### src/rtl/hazard_ctrl_if.sv
`default_nettype none
// ============================================================================
// Module      : hazard_ctrl_if
// Description : Pipeline-register status in, forwarding/stall/flush controls out.
// Revision    : 1.0 - initial release
// ============================================================================
interface hazard_ctrl_if;
    logic [4:0]  IDRs, IDRt;
    logic        IDUsesRs, IDUsesRt, IDIsStore, IDBranch, IDJumpR, NPCSrc;
    logic [4:0]  IDEXRs, IDEXRt, IDEXRd;
    logic        IDEXRegWrite, IDEXMemRead, IDEXALUSrc0;
    logic [1:0]  IDEXALUSrc;
    logic [4:0]  EXMEMRd, EXMEMRt;
    logic        EXMEMRegWrite, EXMEMMemRead, EXMEMMemWrite, EXMEMLink;
    logic [4:0]  MEMWBRd;
    logic        MEMWBRegWrite;
    logic [2:0]  EXForwardA, EXForwardB, EXForwardC, MEMForward;
    logic [2:0]  IDForwardJumpR, IDForwardBranchA, IDForwardBranchB;
    logic        PCWrite, IFIDWrite, IDEXFlush, IFIDFlush;
    logic [31:0] StallCnt, FlushCnt;

    modport master (
        output IDRs, IDRt, IDUsesRs, IDUsesRt, IDIsStore, IDBranch, IDJumpR, NPCSrc,
        output IDEXRs, IDEXRt, IDEXRd, IDEXRegWrite, IDEXMemRead, IDEXALUSrc0, IDEXALUSrc,
        output EXMEMRd, EXMEMRt, EXMEMRegWrite, EXMEMMemRead, EXMEMMemWrite, EXMEMLink,
        output MEMWBRd, MEMWBRegWrite,
        input  EXForwardA, EXForwardB, EXForwardC, MEMForward,
        input  IDForwardJumpR, IDForwardBranchA, IDForwardBranchB,
        input  PCWrite, IFIDWrite, IDEXFlush, IFIDFlush, StallCnt, FlushCnt
    );

    modport slave (
        input  IDRs, IDRt, IDUsesRs, IDUsesRt, IDIsStore, IDBranch, IDJumpR, NPCSrc,
        input  IDEXRs, IDEXRt, IDEXRd, IDEXRegWrite, IDEXMemRead, IDEXALUSrc0, IDEXALUSrc,
        input  EXMEMRd, EXMEMRt, EXMEMRegWrite, EXMEMMemRead, EXMEMMemWrite, EXMEMLink,
        input  MEMWBRd, MEMWBRegWrite,
        output EXForwardA, EXForwardB, EXForwardC, MEMForward,
        output IDForwardJumpR, IDForwardBranchA, IDForwardBranchB,
        output PCWrite, IFIDWrite, IDEXFlush, IFIDFlush, StallCnt, FlushCnt
    );
endinterface
`default_nettype wire

### src/rtl/hazard_ctrl.sv
`default_nettype none
// ============================================================================
// Module      : hazard_ctrl
// Description : Forwarding selects, load/branch hazard stalls and IF/ID flush.
// Revision    : 1.0 - initial release
// ============================================================================
module hazard_ctrl (
    input  wire          clk,
    input  wire          rstn,
    hazard_ctrl_if.slave hz
);
    localparam logic [2:0] c_FWD_IDEX    = 3'd0;
    localparam logic [2:0] c_FWD_EXMEM   = 3'd1;
    localparam logic [2:0] c_FWD_MEMWB   = 3'd2;
    localparam logic [2:0] c_FWD_RF      = 3'd3;
    localparam logic [2:0] c_FWD_EXMEM_P4 = 3'd4;
    localparam logic [1:0] c_ALUSRC_REG  = 2'd0;

    localparam logic [0:0] c_ST_RUN   = 1'b0;
    localparam logic [0:0] c_ST_STALL = 1'b1;

    logic [0:0]  r_state;
    logic [1:0]  r_rem;
    logic [31:0] r_stall_cnt;
    logic [31:0] r_flush_cnt;

    function automatic logic f_hit(input logic we, input logic [4:0] rd, input logic [4:0] src);
        return we && (rd != 5'd0) && (rd == src);
    endfunction

    // Nearest non-load producer wins; a load in EX/MEM has no data yet.
    function automatic logic [2:0] f_ex_sel(input logic exmem_hit, input logic exmem_ld,
                                            input logic memwb_hit);
        if (exmem_hit && !exmem_ld) return c_FWD_EXMEM;
        if (memwb_hit)              return c_FWD_MEMWB;
        return c_FWD_IDEX;
    endfunction

    logic [4:0] w_src_a;
    logic [2:0] w_fwd_a, w_fwd_b, w_fwd_c, w_fwd_mem, w_fwd_jr, w_fwd_bra, w_fwd_brb;
    logic       w_ex_rs, w_ex_rt, w_ex_src_a, w_wb_src_a, w_wb_rt;
    logic       w_idex_rs, w_idex_rt, w_ctl, w_need2, w_need1, w_stall, w_ifid_flush;
    logic [1:0] w_rem_nxt;

    assign w_src_a    = hz.IDEXALUSrc0 ? hz.IDEXRt : hz.IDEXRs;
    assign w_ex_src_a = f_hit(hz.EXMEMRegWrite, hz.EXMEMRd, w_src_a);
    assign w_wb_src_a = f_hit(hz.MEMWBRegWrite, hz.MEMWBRd, w_src_a);
    assign w_wb_rt    = f_hit(hz.MEMWBRegWrite, hz.MEMWBRd, hz.IDEXRt);

    assign w_fwd_a = f_ex_sel(w_ex_src_a, hz.EXMEMMemRead, w_wb_src_a);
    assign w_fwd_c = f_ex_sel(f_hit(hz.EXMEMRegWrite, hz.EXMEMRd, hz.IDEXRt),
                              hz.EXMEMMemRead, w_wb_rt);
    assign w_fwd_b = (hz.IDEXALUSrc == c_ALUSRC_REG) ? w_fwd_c : c_FWD_IDEX;

    assign w_fwd_mem = (hz.EXMEMMemWrite && f_hit(hz.MEMWBRegWrite, hz.MEMWBRd, hz.EXMEMRt))
                       ? c_FWD_MEMWB : c_FWD_EXMEM;

    // ID-stage operands: MEM/WB is covered by the write-through register file.
    assign w_ex_rs = f_hit(hz.EXMEMRegWrite, hz.EXMEMRd, hz.IDRs);
    assign w_ex_rt = f_hit(hz.EXMEMRegWrite, hz.EXMEMRd, hz.IDRt);

    assign w_fwd_bra = (w_ex_rs && !hz.EXMEMMemRead) ? c_FWD_EXMEM : c_FWD_RF;
    assign w_fwd_brb = (w_ex_rt && !hz.EXMEMMemRead) ? c_FWD_EXMEM : c_FWD_RF;
    assign w_fwd_jr  = (w_ex_rs && hz.EXMEMLink) ? c_FWD_EXMEM_P4 :
                       (w_ex_rs && !hz.EXMEMMemRead) ? c_FWD_EXMEM : c_FWD_RF;

    assign w_idex_rs = hz.IDUsesRs && f_hit(hz.IDEXRegWrite, hz.IDEXRd, hz.IDRs);
    assign w_idex_rt = hz.IDUsesRt && f_hit(hz.IDEXRegWrite, hz.IDEXRd, hz.IDRt);
    assign w_ctl     = hz.IDBranch || hz.IDJumpR;

    assign w_need2 = w_ctl && hz.IDEXMemRead && (w_idex_rs || w_idex_rt);
    assign w_need1 = (w_ctl && !hz.IDEXMemRead && (w_idex_rs || w_idex_rt))
                  || (w_ctl && hz.EXMEMMemRead && ((hz.IDUsesRs && w_ex_rs) ||
                                                   (hz.IDUsesRt && w_ex_rt)))
                  || (hz.IDEXMemRead && (w_idex_rs || (w_idex_rt && !hz.IDIsStore)));

    assign w_stall      = (r_state == c_ST_STALL) || w_need2 || w_need1;
    assign w_ifid_flush = !w_stall && hz.NPCSrc;
    assign w_rem_nxt    = r_rem - 2'd1;

    always_ff @(posedge clk or negedge rstn) begin
        if (!rstn) begin
            r_state     <= c_ST_RUN;
            r_rem       <= 2'd0;
            r_stall_cnt <= 32'd0;
            r_flush_cnt <= 32'd0;
        end else begin
            case (r_state)
                c_ST_RUN: begin
                    if (w_need2) begin
                        r_state <= c_ST_STALL;
                        r_rem   <= 2'd1;
                    end
                end
                default: begin
                    r_rem <= w_rem_nxt;
                    if (w_rem_nxt == 2'd0) r_state <= c_ST_RUN;
                end
            endcase
            if (w_stall)      r_stall_cnt <= r_stall_cnt + 32'd1;
            if (w_ifid_flush) r_flush_cnt <= r_flush_cnt + 32'd1;
        end
    end

    // Every control output holds its idle value while reset is asserted.
    assign hz.EXForwardA       = rstn ? w_fwd_a   : c_FWD_IDEX;
    assign hz.EXForwardB       = rstn ? w_fwd_b   : c_FWD_IDEX;
    assign hz.EXForwardC       = rstn ? w_fwd_c   : c_FWD_IDEX;
    assign hz.MEMForward       = rstn ? w_fwd_mem : c_FWD_EXMEM;
    assign hz.IDForwardJumpR   = rstn ? w_fwd_jr  : c_FWD_RF;
    assign hz.IDForwardBranchA = rstn ? w_fwd_bra : c_FWD_RF;
    assign hz.IDForwardBranchB = rstn ? w_fwd_brb : c_FWD_RF;
    assign hz.PCWrite          = !rstn || !w_stall;
    assign hz.IFIDWrite        = !rstn || !w_stall;
    assign hz.IDEXFlush        = rstn && w_stall;
    assign hz.IFIDFlush        = rstn && w_ifid_flush;
    assign hz.StallCnt         = r_stall_cnt;
    assign hz.FlushCnt         = r_flush_cnt;
endmodule
`default_nettype wire

### src/flat_wrapper.sv
// flat-port wrapper written by rule: the top's interface ports become plain ports
module hazard_ctrl_flat 
  (clk, rstn, hz_IDRs, hz_IDRt, hz_IDUsesRs, hz_IDUsesRt, hz_IDIsStore, hz_IDBranch, hz_IDJumpR, hz_NPCSrc, hz_IDEXRs, hz_IDEXRt, hz_IDEXRd, hz_IDEXRegWrite, hz_IDEXMemRead, hz_IDEXALUSrc0, hz_IDEXALUSrc, hz_EXMEMRd, hz_EXMEMRt, hz_EXMEMRegWrite, hz_EXMEMMemRead, hz_EXMEMMemWrite, hz_EXMEMLink, hz_MEMWBRd, hz_MEMWBRegWrite, hz_EXForwardA, hz_EXForwardB, hz_EXForwardC, hz_MEMForward, hz_IDForwardJumpR, hz_IDForwardBranchA, hz_IDForwardBranchB, hz_PCWrite, hz_IFIDWrite, hz_IDEXFlush, hz_IFIDFlush, hz_StallCnt, hz_FlushCnt);
  hazard_ctrl_if hz_i ();
  input  wire clk;
  input  wire rstn;
  input wire logic [$bits(hz_i.IDRs)-1:0] hz_IDRs;
  input wire logic [$bits(hz_i.IDRt)-1:0] hz_IDRt;
  input wire logic [$bits(hz_i.IDUsesRs)-1:0] hz_IDUsesRs;
  input wire logic [$bits(hz_i.IDUsesRt)-1:0] hz_IDUsesRt;
  input wire logic [$bits(hz_i.IDIsStore)-1:0] hz_IDIsStore;
  input wire logic [$bits(hz_i.IDBranch)-1:0] hz_IDBranch;
  input wire logic [$bits(hz_i.IDJumpR)-1:0] hz_IDJumpR;
  input wire logic [$bits(hz_i.NPCSrc)-1:0] hz_NPCSrc;
  input wire logic [$bits(hz_i.IDEXRs)-1:0] hz_IDEXRs;
  input wire logic [$bits(hz_i.IDEXRt)-1:0] hz_IDEXRt;
  input wire logic [$bits(hz_i.IDEXRd)-1:0] hz_IDEXRd;
  input wire logic [$bits(hz_i.IDEXRegWrite)-1:0] hz_IDEXRegWrite;
  input wire logic [$bits(hz_i.IDEXMemRead)-1:0] hz_IDEXMemRead;
  input wire logic [$bits(hz_i.IDEXALUSrc0)-1:0] hz_IDEXALUSrc0;
  input wire logic [$bits(hz_i.IDEXALUSrc)-1:0] hz_IDEXALUSrc;
  input wire logic [$bits(hz_i.EXMEMRd)-1:0] hz_EXMEMRd;
  input wire logic [$bits(hz_i.EXMEMRt)-1:0] hz_EXMEMRt;
  input wire logic [$bits(hz_i.EXMEMRegWrite)-1:0] hz_EXMEMRegWrite;
  input wire logic [$bits(hz_i.EXMEMMemRead)-1:0] hz_EXMEMMemRead;
  input wire logic [$bits(hz_i.EXMEMMemWrite)-1:0] hz_EXMEMMemWrite;
  input wire logic [$bits(hz_i.EXMEMLink)-1:0] hz_EXMEMLink;
  input wire logic [$bits(hz_i.MEMWBRd)-1:0] hz_MEMWBRd;
  input wire logic [$bits(hz_i.MEMWBRegWrite)-1:0] hz_MEMWBRegWrite;
  output wire logic [$bits(hz_i.EXForwardA)-1:0] hz_EXForwardA;
  output wire logic [$bits(hz_i.EXForwardB)-1:0] hz_EXForwardB;
  output wire logic [$bits(hz_i.EXForwardC)-1:0] hz_EXForwardC;
  output wire logic [$bits(hz_i.MEMForward)-1:0] hz_MEMForward;
  output wire logic [$bits(hz_i.IDForwardJumpR)-1:0] hz_IDForwardJumpR;
  output wire logic [$bits(hz_i.IDForwardBranchA)-1:0] hz_IDForwardBranchA;
  output wire logic [$bits(hz_i.IDForwardBranchB)-1:0] hz_IDForwardBranchB;
  output wire logic [$bits(hz_i.PCWrite)-1:0] hz_PCWrite;
  output wire logic [$bits(hz_i.IFIDWrite)-1:0] hz_IFIDWrite;
  output wire logic [$bits(hz_i.IDEXFlush)-1:0] hz_IDEXFlush;
  output wire logic [$bits(hz_i.IFIDFlush)-1:0] hz_IFIDFlush;
  output wire logic [$bits(hz_i.StallCnt)-1:0] hz_StallCnt;
  output wire logic [$bits(hz_i.FlushCnt)-1:0] hz_FlushCnt;
  assign hz_i.IDRs = hz_IDRs;
  assign hz_i.IDRt = hz_IDRt;
  assign hz_i.IDUsesRs = hz_IDUsesRs;
  assign hz_i.IDUsesRt = hz_IDUsesRt;
  assign hz_i.IDIsStore = hz_IDIsStore;
  assign hz_i.IDBranch = hz_IDBranch;
  assign hz_i.IDJumpR = hz_IDJumpR;
  assign hz_i.NPCSrc = hz_NPCSrc;
  assign hz_i.IDEXRs = hz_IDEXRs;
  assign hz_i.IDEXRt = hz_IDEXRt;
  assign hz_i.IDEXRd = hz_IDEXRd;
  assign hz_i.IDEXRegWrite = hz_IDEXRegWrite;
  assign hz_i.IDEXMemRead = hz_IDEXMemRead;
  assign hz_i.IDEXALUSrc0 = hz_IDEXALUSrc0;
  assign hz_i.IDEXALUSrc = hz_IDEXALUSrc;
  assign hz_i.EXMEMRd = hz_EXMEMRd;
  assign hz_i.EXMEMRt = hz_EXMEMRt;
  assign hz_i.EXMEMRegWrite = hz_EXMEMRegWrite;
  assign hz_i.EXMEMMemRead = hz_EXMEMMemRead;
  assign hz_i.EXMEMMemWrite = hz_EXMEMMemWrite;
  assign hz_i.EXMEMLink = hz_EXMEMLink;
  assign hz_i.MEMWBRd = hz_MEMWBRd;
  assign hz_i.MEMWBRegWrite = hz_MEMWBRegWrite;
  assign hz_EXForwardA = hz_i.EXForwardA;
  assign hz_EXForwardB = hz_i.EXForwardB;
  assign hz_EXForwardC = hz_i.EXForwardC;
  assign hz_MEMForward = hz_i.MEMForward;
  assign hz_IDForwardJumpR = hz_i.IDForwardJumpR;
  assign hz_IDForwardBranchA = hz_i.IDForwardBranchA;
  assign hz_IDForwardBranchB = hz_i.IDForwardBranchB;
  assign hz_PCWrite = hz_i.PCWrite;
  assign hz_IFIDWrite = hz_i.IFIDWrite;
  assign hz_IDEXFlush = hz_i.IDEXFlush;
  assign hz_IFIDFlush = hz_i.IFIDFlush;
  assign hz_StallCnt = hz_i.StallCnt;
  assign hz_FlushCnt = hz_i.FlushCnt;
  hazard_ctrl u_core (.clk(clk), .rstn(rstn), .hz(hz_i));
endmodule
### config.mk
export PLATFORM = ihp-sg13g2
export DESIGN_NAME = hazard_ctrl_flat
export DESIGN_NICKNAME = d
export VERILOG_FILES = /design/src/rtl/hazard_ctrl_if.sv /design/src/rtl/hazard_ctrl.sv /design/src/flat_wrapper.sv
export SDC_FILE = /design/constraint.sdc
export NUM_CORES = 1
export LEC_CHECK = 0
export BUFFER_PORTS_ARGS = -buffer_cell sg13g2_buf_2
export CAP_MARGIN = 10
export CORE_UTILIZATION = 37
export CTS_CLUSTER_SIZE = 8
export DETAILED_ROUTE_END_ITERATION = 8
export GPL_TIMING_DRIVEN = 0
export SETUP_SLACK_MARGIN = 0.1
export SYNTH_ARGS = -nofsm -noshare
export SYNTH_HDL_FRONTEND = slang
export SYNTH_SLANG_ARGS = --single-unit
### constraint.sdc
create_clock -name clk -period 4.15 [get_ports clk]
set_input_delay 0.415 -clock clk [delete_from_list [all_inputs] [get_ports clk]]
set_output_delay 0.415 -clock clk [all_outputs]
set_load 0.02 [all_outputs]
==> results of run 1 <==
layout by cell type, fill, tap and decap left out, types with 5 or more instances in the layout:
| cell | synthesis | final |
|---|---|---|
| and4_1 | 11 | 11 |
| buf_16 | 0 | 16 |
| nor4_1 | 12 | 12 |
| xnor2_1 | 78 | 78 |
| buf_2 | 5 | 137 |
| nand3_1 | 33 | 33 |
| tielo | 1 | 6 |
| nand4_1 | 25 | 25 |
| nor3_1 | 11 | 11 |
| xor2_1 | 31 | 31 |
| o21ai_1 | 6 | 6 |
| buf_1 | 19 | 42 |
| nor2_1 | 10 | 10 |
| nor4_2 | 5 | 5 |
| dfrbpq_1 | 67 | 67 |
| and2_1 | 21 | 21 |
| mux2_1 | 5 | 5 |
| nand2_1 | 18 | 18 |
| inv_1 | 20 | 33 |
registers in the layout, summed over array words and instances (netlist names):
signal / flops
u_core.hz.FlushCnt: 32
u_core.hz.StallCnt: 32
u_core.r_rem: 2
u_core.r_state: 1
per-layer routing:
metal,vias up,GRT usage
Metal1,1805,-
Metal2,1508,0.187
Metal4,0,0
Metal3,44,0.110
Metal5,-,0
cells in the mapped netlist, types with 2 or more instances:
library cell,count,area share
a21o_1,2,0.0035
a21oi_1,3,0.0038
a22oi_1,2,0.0030
and2_1,21,0.026
and3_1,4,0.0071
and4_1,11,0.022
buf_1,19,0.019
buf_2,5,0.0063
buf_4,4,0.0081
buf_8,3,0.0098
dfrbpq_1,67,0.46
inv_1,20,0.015
mux2_1,5,0.013
nand2_1,18,0.018
nand3_1,33,0.042
nand4_1,25,0.038
nor2_1,10,0.010
nor3_1,11,0.014
nor4_1,12,0.018
nor4_2,5,0.015
o21ai_1,6,0.0076
or2_1,2,0.0025
or3_1,3,0.0053
or4_1,4,0.0081
xnor2_1,78,0.16
xor2_1,31,0.062
final cells by class:
type | instances | area [um^2]
fill | 1104 | 9510
multi-input combinational | 290 | 3480
sequential | 67 | 3280
timing repair buffer | 155 | 1360
clock buffer | 17 | 749
buffer | 31 | 312
inverter | 20 | 109
clock inverter | 13 | 70.8
tie | 8 | 58.1
cell families (layout without fill, tap and decap cells):
group | Yosys count | in the layout
AOI/OAI and AO/OA | 14 | 14
xor gates and xnor gates | 109 | 109
buffers and inverters | 51 | 236
DFF | 67 | 67
muxes | 5 | 5
other | 2 | 8
and+or+nand+nor | 162 | 162
power by group:
part / switching [mW] / total, mW / internal, mW
Clock: 0.239 / 0.825 / 0.585
Sequential: 0.0464 / 1.01 / 0.960
Combinational: 0.200 / 0.348 / 0.148
path summary, 6_finish.rpt:
kind	startpoint	end	slack (ps)	depth (start not counted)
setup / recovery	hz_IDRs[3]	hz_PCWrite	1420	13
hold / removal	u_core.hz.FlushCnt[31]	u_core.hz.FlushCnt[31]	280	1
setup reg to reg	u_core.hz.FlushCnt[0]	u_core.hz.FlushCnt[30]	2190	9
hold reg to reg	u_core.hz.FlushCnt[31]	u_core.hz.FlushCnt[31]	280	1
max in group asynchronous	rstn	u_core.hz.StallCnt[30]	2920	5
min in group asynchronous	rstn	u_core.hz.StallCnt[29]	710	3
stage by stage:
| stage | setup slack [ps] | utilization |
|---|---|---|
| 2_1_floorplan | 2000 | - |
| 3_3_place_gp | 1470 | 0.446 |
| 3_5_place_dp | 1390 | 0.455 |
| 4_1_cts | 1380 | 0.498 |
| 5_1_grt | 1190 | 0.498 |
| 6_report | 1420 | 0.498 |
==> metrics.md, run 1 <==
| Metric | Value |
|---|---|
| Post-layout min period | `~2700 ps` |
| Core area | `around 0.019 mm^2` |
| Largest family of logic cells by synthesized area | `simple AND/OR/NAND/NOR gates` |
| Top delay family on crit path | `buffers and inverters` |
| Skew-Pair Late Insertion Delay | `just under 300 ps` |
| Drc violations | `0` |
| Gr usage total | `0.0722` |
| Setup TNS | `0 ps` |
| Die area | `about 0.030 mm^2` |
| First-pass GRT wire length | `approximately 25 mm` |
| CP Buf/Inv Count | `7` |
| Synthesized cell area | `0.00720 mm^2` |
| Final Max Tran Viols | `0` |
| HPWL after DPL | `13.3 mm` |
| Violated checks | `fanout limit` |
| Wire length on Metal4 | `187 um` |
| Chip width | `about 170 um` |
| PwrDens | `approximately 230 mW/mm^2` |
| Routed vias | `~3.4k` |
| # rows | `36` |
| Non-Filler Instances | `between 600 and 700` |
| Post-synthesis compound-gate area fraction | `0.0199` |
| Via/cell ratio | `5.59` |
| XOR/XNOR share of the synthesized area | `0.220` |
| H-tree depth | `4` |
| Initial antenna violation count | `0` |
| Layout Skew | `about 5.7 ps` |
| Layout area overhead | `30.9%` |
| Clock-pin transition on the worst setup and hold timing paths | `30 ps` |
| DP Cell Count | `about 570` |
| CTS root buffer | `buf_8` |
| Starting DRT DRC Count | `173` |
| Crit path kind | `in2out` |
| F_max | `roughly 370 MHz` |
| WL final | `16.3 mm` |
| Post-Syn Instances | `just over 400` |
| Max-cap violations | `0` |
| Pleak | `652 nW` |
| Number of diodes | `0` |
| Post-CTS Setup Bufs | `0` |
| Slew headroom | `0.878` |
| Vias in the first global route | `roughly 3.7k` |
| Worst slew pin tran | `305 ps` |
| Placer Congestion | `between 0.5 and 0.6` |
| Design area | `around 0.0094 mm^2` |
| Top Ports | `around 150` |
| Wl on Metal2 | `roughly 9.2 mm` |
| Critical path's largest stage delay | `260 ps` |
| Per-cell routed wire length | `roughly 27 um` |
| Synth unique cells | `32` |
| Total Power | `2.18 mW` |
| Highest Signal Layer | `Metal4` |
| Port Buffers | `roughly 130` |
| Final net count | `648` |
| DRT Pass-1 Iters | `4` |
| Sequential fraction of the synthesis area | `0.456` |
| RSZ-0062 raised after global routing | `no` |
| Mux contribution to synthesized area | `0.0126` |
| Seq cells post-synth | `67` |
| Largest net degree at the start of global routing | `17` |
| Metal3 WL post-DR | `approximately 6.9 mm` |
| Tap Cells | `0` |
| Synth warn | `1` |
| Area after DPL | `0.00861 mm^2` |
| Status | `finished with violations` |
| Post-Syn Area per Cell | `between 15 and 20 um^2` |
| Crit-path max FO | `8` |
| Worst Setup Start Kind | `primary input` |
| Fin. Hold Viols | `0` |
| Nature of the critical path endpoint | `primary output` |
| TritonCTS buffer count | `17` |
| Crit path DAT | `2320 ps` |
| Worst hold-check path type | `reg2reg` |
| Maximum vdd ir drop | `2730 uV` |
| Req. time, crit path | `around 3700 ps` |
| Share of cells above drive strength 1 | `0.278` |
| Clk sinks | `67` |
| Crit-path cells | `buf_2 -> xor2_1 -> nor4_1 -> a22oi_1 -> nor4_2 -> or3_1 -> buf_2 -> buf_1 -> buf_2 -> buf_1 -> nand2_1 -> buf_1 -> buf_2` |
| Main synth FF type | `dfrbpq_1` |
| Starting Density | `0.380` |
| Gr ovfl total | `0` |
| Fraction of the mapped netlist area in simple logic gates | `0.232` |
| Max-fanout violation count | `1` |
| Crit-path slowest cell | `nor4_2` |
| Die H | `between 150 and 200 um` |
| ANT nets after route | `0` |
| TritonCTS clock tree | `built` |
| Crit path top cell by count | `buf_2` |
| Endpoints failing setup | `0` |
| Hold-fix buffers, CTS | `0` |
| Fin crit share | `0.658` |
| Worst hold margin | `roughly 280 ps` |
| Max clock buf depth | `2` |
| Post-CTS resize count | `0` |
Note: power is estimated with default switching activity, not from simulation.
==> run 2, diff against run 1 <==
clock period = 2.45 ns   (was 4.15 ns; I/O delays follow)
==> run 2 against run 1 <==
  * The run still ends with fanout limit unresolved
  * Critical path depth shrank 2
  * Clock-buffer cell count unchanged
  * Sequential share of layout area is 0.11 points lower
  * Total power is 69% higher
==> metrics.md, run 2 (synthesis gave the netlist of run 1 again) <==
| Metric | Value |
|---|---|
| Gr ovfl total | `0 (unchanged)` |
| Clk sinks | `67 (unchanged)` |
| Area after DPL | `0.00861 mm^2 (unchanged)` |
| Design area | `0.00946 mm^2 (+0.31%)` |
| Worst Setup Start Kind | `primary input` |
| Pleak | `651 nW (-0.17%)` |
| Vias in the first global route | `3660 (+0.22%)` |
| Dpl ws | `25.1 ps (-1360 ps)` |
| TritonCTS buffer count | `17 (unchanged)` |
| Fin. Hold Viols | `0 (unchanged)` |
| Max-fanout violation count | `1 (unchanged)` |
| Endpoints failing setup | `0 (unchanged)` |
| Tap Cells | `0 (unchanged)` |
| Final setup margin | `294 ps (-1120 ps)` |
| Non-Filler Instances | `603 (+0.33%)` |
| # rows | `36 (unchanged)` |
| Gr usage total | `0.0727 (+0.000419)` |
| Chip width | `175 um (unchanged)` |
| Placer Congestion | `0.582 (unchanged)` |
| Req. time, crit path | `2200 ps (-1530 ps)` |
| Die area | `0.0305 mm^2 (unchanged)` |
| PwrDens | `390 mW/mm^2 (+69%)` |
| Die H | `175 um (unchanged)` |
| Internal Power | `2.87 mW (+70%)` |
| Crit-path max FO | `8 (unchanged)` |
| Clk network pwr share | `0.377 (-0.002)` |
| Initial antenna violation count | `0 (unchanged)` |
| Final Max Tran Viols | `0 (unchanged)` |
| Critical path's largest stage delay | `200 ps (-60 ps)` |
| Via/cell ratio | `5.56 (-0.39%)` |
| H-tree depth | `4 (unchanged)` |
| WL final | `16.5 mm (+1.2%)` |
| Routed vias | `3355 (-0.060%)` |
| Worst slew pin tran | `280 ps (-24.7 ps)` |
| Top delay family on crit path | `simple AND/OR/NAND/NOR gates` |
| CTS root buffer | `buf_8` |
| Per-cell routed wire length | `27.3 um (+0.90%)` |
| Crit-path slowest cell | `or4_1` |
| Max clock buf depth | `2 (unchanged)` |
| Filler cell count | `1101 (-0.27%)` |
| CP Buf/Inv Count | `5 (-2)` |
| Flop pwr share | `0.461 (about the same)` |
| ANT nets after route | `0 (unchanged)` |
| RSZ-0062 raised after global routing | `no` |
| Comb pwr share | `0.161 (about the same)` |
| Drc violations | `0 (unchanged)` |
| Violated checks | `fanout limit` |
| Setup TNS | `0 ps (unchanged)` |
| Highest-count cells in the layout ignoring fill and taps | `139 x buf_2, 78 x xnor2_1, 67 x dfrbpq_1, 42 x buf_1` |
| Crit path kind | `in2out` |
| Starting Density | `0.380 (unchanged)` |
| Clock-pin transition on the worst setup and hold timing paths | `30 ps (about the same)` |
| Core area | `0.0189 mm^2 (unchanged)` |
| Port Buffers | `132 (unchanged)` |
| Switching Fraction | `0.222 (-0.000614)` |
| DP Cell Count | `571 (unchanged)` |
| Number of diodes | `0 (unchanged)` |
| TritonCTS clock tree | `built` |
| Crit path DAT | `1910 ps (-410 ps)` |
| F_max | `approximately 460 MHz` |
| Slew headroom | `0.888 (+0.00987)` |
| Hold-fix buffers, CTS | `0 (unchanged)` |
| Crit-path cells | `buf_8 -> or4_1 -> o21ai_1 -> or4_1 -> o21ai_1 -> buf_1 -> nor4_2 -> buf_4 -> buf_1 -> and2_1 -> buf_2` |
| Top Ports | `147 (unchanged)` |
| Worst hold-check path type | `in2reg` |
| HPWL after DPL | `13.3 mm (unchanged)` |
| Max-cap violations | `0 (unchanged)` |
| Maximum vdd ir drop | `4630 uV (+69%)` |
| Share of cells above drive strength 1 | `0.282 (+0.00405)` |
| Switching pwr | `0.821 mW (+69%)` |
| Starting DRT DRC Count | `180 (+4.0%)` |
| Post-layout min period | `2160 ps` |
| Final net count | `650 (+0.31%)` |
| Largest net degree at the start of global routing | `17 (unchanged)` |
| Skew-Pair Late Insertion Delay | `290 ps (about the same)` |
| First-pass GRT wire length | `25.3 mm (+0.63%)` |
| Layout area overhead | `31.3%` |
| Nature of the critical path endpoint | `primary output` |
| Fin crit share | `0.880` |
| DRT Pass-1 Iters | `4 (unchanged)` |
| Status | `finished with violations` |
| Layout Skew | `5.99 ps (+0.252 ps)` |
| Most common cell after layout, fill and taps aside | `buf_2` |
## run 2: changes by cell type in the layout (fill, tap and decap cells not counted), sizes merged
cell,before,now
buf,203,205
## run 2: layout make-up
| class | instances | area, um^2 | share of cell area |
|---|---|---|---|
| flip-flops and latches | 67 | 3280 | 0.347 |
| multi-input cells | 290 | 3490 | 0.369 |
| inverters | 20 | 109 | 0.0115 |
| clock buffers | 17 | 749 | 0.0792 |
| plain buffers | 31 | 312 | 0.0330 |
| tie cells | 8 | 58.1 | 0.00614 |
| clock inverters | 13 | 70.8 | 0.00748 |
| repair buffers | 157 | 1380 | 0.146 |
## run 2: metrics by stage
step,utilization,hold WS (ps),total power [mW]
floorplan,-,285,2.05
global placement,0.446,268,2.27
detailed placement,0.455,271,2.32
CTS,0.499,253,3.72
global route,0.499,266,3.84
finish,0.499,257,3.69
## run 2: repair_timing
item,in CTS,in global routing
pin swaps,2,0
setup buffers,2,0
gates resized for setup,0,3
endpoints found under the setup margin,3,3
## run 2: path summary, 6_finish.rpt
check / startpoint / end / slack (ps) / cells after the start
worst max-delay path: hz_EXMEMRd[3] / hz_IFIDFlush / 290 / 11
worst min-delay path: hz_IDEXMemRead / u_core.r_rem[1] / 260 / 3
worst max register to register: u_core.hz.FlushCnt[0] / u_core.hz.FlushCnt[30] / 490 / 9
worst min register to register: u_core.hz.FlushCnt[31] / u_core.hz.FlushCnt[31] / 280 / 1
max in group asynchronous: rstn / u_core.hz.StallCnt[30] / 1400 / 5
min in group asynchronous: rstn / u_core.hz.StallCnt[5] / 530 / 3
## run 2: routing by layer
metal   wire length [um]  vias to the layer above  share of wire  track usage
Metal4               217                        0          0.013            0
Metal1                 -                     1808              -            -
Metal3              6910                       44           0.42        0.111
Metal5                 0                        -              0            0
Metal2              9330                     1503           0.57        0.188
## run 2: power by group through the flow
stage / sequential [mW] / combinational, mW / clock (mW)
after CTS: 1.71 / 0.598 / 1.42
after global placement: 1.71 / 0.553 / 0
after detailed placement: 1.72 / 0.598 / 0
after floorplan: 1.75 / 0.305 / 0
final: 1.70 / 0.595 / 1.39
after global routing: 1.72 / 0.653 / 1.47
## run 2: worst register-to-register path, stage delays in order (launching register included)
cell and delay, ps:
dfrbpq_1 240, and4_1 200, nand3_1 200, nor4_2 250, nand4_1 150, or4_1 230, buf_4 100, buf_1 160
nor4_2 180, xor2_1 130
==> run 3, diff against run 2 <==
clock period = 2.6 ns   (was 2.45 ns; I/O delays follow)
==> run 3 against run 2 <==
  * The flow still finishes with violations (fanout limit)
  * Final cell count grew 0.66%
  * Highest routed layer unchanged
  * Register-to-register slack gained 150 ps
  * Die area is the same
  * Flip-flop and latch count is the same
  * Sequential power shrank 5%
  * Worst hold slack gained 14 ps
  * Combinational power shrank 5.9%
==> metrics.md, run 3 (synthesis gave the netlist of run 1 again) <==
| Metric | Value |
|---|---|
| Status | `finished with violations` |
| Number of diodes | `0 (unchanged)` |
| Port Buffers | `132 (unchanged)` |
| Comb pwr share | `0.161 (about the same)` |
| Metal3 WL post-DR | `6.91 mm (about the same)` |
| Per-cell routed wire length | `27.0 um (-0.93%)` |
| Clk sinks | `67 (unchanged)` |
| Crit-path max FO | `8 (unchanged)` |
| Most common cell after layout, fill and taps aside | `buf_2` |
| Core area | `0.0189 mm^2 (unchanged)` |
| Starting Density | `0.380 (unchanged)` |
| Drc violations | `0 (unchanged)` |
| Worst slew pin tran | `280 ps (+0.000477 ps)` |
| Maximum vdd ir drop | `4170 uV (-9.9%)` |
| Post-layout min period | `approximately 2300 ps` |
| Worst Setup Start Kind | `primary input` |
| Max-cap violations | `0 (unchanged)` |
| Highest-count cells in the layout ignoring fill and taps | `138 x buf_2, 78 x xnor2_1, 67 x dfrbpq_1, 47 x buf_1` |
| Critical path's largest stage delay | `260 ps (+60 ps)` |
| Register area | `0.00328 mm^2 (unchanged)` |
| Die area | `0.0305 mm^2 (unchanged)` |
| Endpoints failing setup | `0 (unchanged)` |
| CTS root buffer | `buf_8` |
| Tap Cells | `0 (unchanged)` |
| Vias in the first global route | `3652 (-0.22%)` |
| Top Ports | `147 (unchanged)` |
| RSZ-0062 raised after global routing | `no` |
| DRT Pass-1 Iters | `4 (unchanged)` |
| Layout Skew | `5.86 ps (-0.137 ps)` |
| Starting DRT DRC Count | `179 (-0.56%)` |
| Share of cells above drive strength 1 | `0.278 (-0.00351)` |
| Crit path kind | `in2out` |
| PwrDens | `367 mW/mm^2 (-6.0%)` |
| Largest net degree at the start of global routing | `17 (unchanged)` |
| Chip width | `175 um (unchanged)` |
| ANT nets after route | `0 (unchanged)` |
| Fin crit share | `0.882` |
| HPWL after DPL | `13.3 mm (unchanged)` |
| Final setup margin | `306 ps (+12.3 ps)` |
| Pleak | `649 nW (-0.31%)` |
| Violated checks | `fanout limit` |
| F_max | `roughly 440 MHz` |
| Final net count | `654 (+0.62%)` |
| Initial antenna violation count | `0 (unchanged)` |
| Clk network pwr share | `0.378 (about the same)` |
| Gr ovfl total | `0 (unchanged)` |
| Routed vias | `3374 (+0.57%)` |
| Switching Fraction | `0.223 (+0.000796)` |
| Final Max Tran Viols | `0 (unchanged)` |
| Hold-fix buffers, CTS | `0 (unchanged)` |
| Die H | `175 um (unchanged)` |
| Skew-Pair Late Insertion Delay | `290 ps (about the same)` |
| Switching pwr | `0.777 mW (-5.4%)` |
| Layout area overhead | `31.7%` |
| Flop pwr share | `0.461 (about the same)` |
| Crit-path slowest cell | `nor4_2` |
| Req. time, crit path | `2340 ps (+140 ps)` |
| Max-fanout violation count | `1 (unchanged)` |
| WL final | `16.4 mm (-0.27%)` |
| TritonCTS clock tree | `built` |
| Gr usage total | `0.0722 (-0.000419)` |
| Crit-path cells | `buf_2 -> xor2_1 -> nor4_2 -> a22oi_1 -> nor4_2 -> or3_1 -> buf_2 -> buf_1 -> buf_2 -> buf_2 -> nand2_1 -> buf_1 -> buf_2` |
| TritonCTS buffer count | `17 (unchanged)` |
| Wire length on Metal4 | `126 um (-42%)` |
| Filler cell count | `1102 (+0.091%)` |
| Wl on Metal2 | `9.38 mm (+0.56%)` |
| Placer Congestion | `0.582 (unchanged)` |
| H-tree depth | `4 (unchanged)` |
| Slew headroom | `0.888 (about the same)` |
| First-pass GRT wire length | `25.1 mm (-0.62%)` |
| Via/cell ratio | `5.56 (about the same)` |
| Crit path DAT | `2030 ps (+120 ps)` |
| Worst hold-check path type | `in2reg` |
| Crit path top cell by count | `buf_2` |
| Dpl ws | `145 ps (+120 ps)` |
| Nature of the critical path endpoint | `primary output` |
| Max clock buf depth | `2 (unchanged)` |
| Fin. Hold Viols | `0 (unchanged)` |
| Internal Power | `2.70 mW (-5.8%)` |
| Total Power | `3.48 mW (-5.7%)` |
| Multi-input logic area | `0.00349 mm^2 (unchanged)` |
| # rows | `36 (unchanged)` |
| Clock-pin transition on the worst setup and hold timing paths | `30 ps (about the same)` |
| Setup TNS | `0 ps (unchanged)` |
==> run 3: cell types whose count changed in the layout (fill, tap and decap cells not counted) <==
cell   change
buf_2      -1
buf_1      +5
==> run 3: per-layer routing <==
layer | GRT usage | up-vias | part of all wire
Metal2 | 0.187 | 1522 | 0.57
Metal5 | 0 | - | 0
Metal3 | 0.110 | 36 | 0.42
Metal4 | 0 | 0 | 0.0077
Metal1 | - | 1816 | -
==> run 3: repair_timing <==
action,in CTS,in global routing
setup endpoints to repair,0,3
setup buffers,0,6
resized for setup,0,2
==> run 3: stage by stage <==
step           instances  hold slack (ps)  instance area, um^2  utilization
5_1_grt              607              281                 9490        0.501
6_report             607              271                 9490        0.501
3_5_place_dp         571              271                 8610        0.455
4_1_cts              601              267                 9430        0.498
2_1_floorplan        416              285                 7240            -
3_3_place_gp         548              268                 8440        0.446
==> run 3: final cells by class <==
class                      instances  area share
buffer                            31      0.0329
clock buffer                      17      0.0790
clock inverter                    13     0.00746
inverter                          20      0.0115
multi-input combinational        290       0.368
sequential                        67       0.346
tie                                8     0.00612
timing repair buffer             161       0.149
==> run 3: critical path, delay by kind of cell <==
| family | cells | cell delay (ps) |
|---|---|---|
| buf+inv | 7 | 790 |
| simple gates | 4 | 720 |
| xor+xnor | 1 | 110 |
| compound gates | 1 | 160 |
==> run 3: path summary, 6_finish.rpt <==
kind / from / cells after the start / slack [ps] / to
setup / recovery: hz_IDEXRd[3] / 13 / 310 / hz_PCWrite
hold / removal: hz_IDEXMemRead / 3 / 270 / u_core.r_rem[1]
setup reg to reg: u_core.hz.FlushCnt[0] / 9 / 640 / u_core.hz.FlushCnt[30]
hold reg to reg: u_core.hz.FlushCnt[31] / 1 / 280 / u_core.hz.FlushCnt[31]
max in group asynchronous: rstn / 5 / 1540 / u_core.hz.StallCnt[30]
min in group asynchronous: rstn / 3 / 540 / u_core.hz.StallCnt[29]
==> run 3: power groups by stage <==
stage	Clock, mW	Combinational (mW)	Sequential, mW
floorplan	0	0.288	1.64
global route	1.38	0.614	1.62
global placement	0	0.521	1.61
finish	1.32	0.560	1.61
CTS	1.34	0.564	1.61
detailed placement	0	0.564	1.62
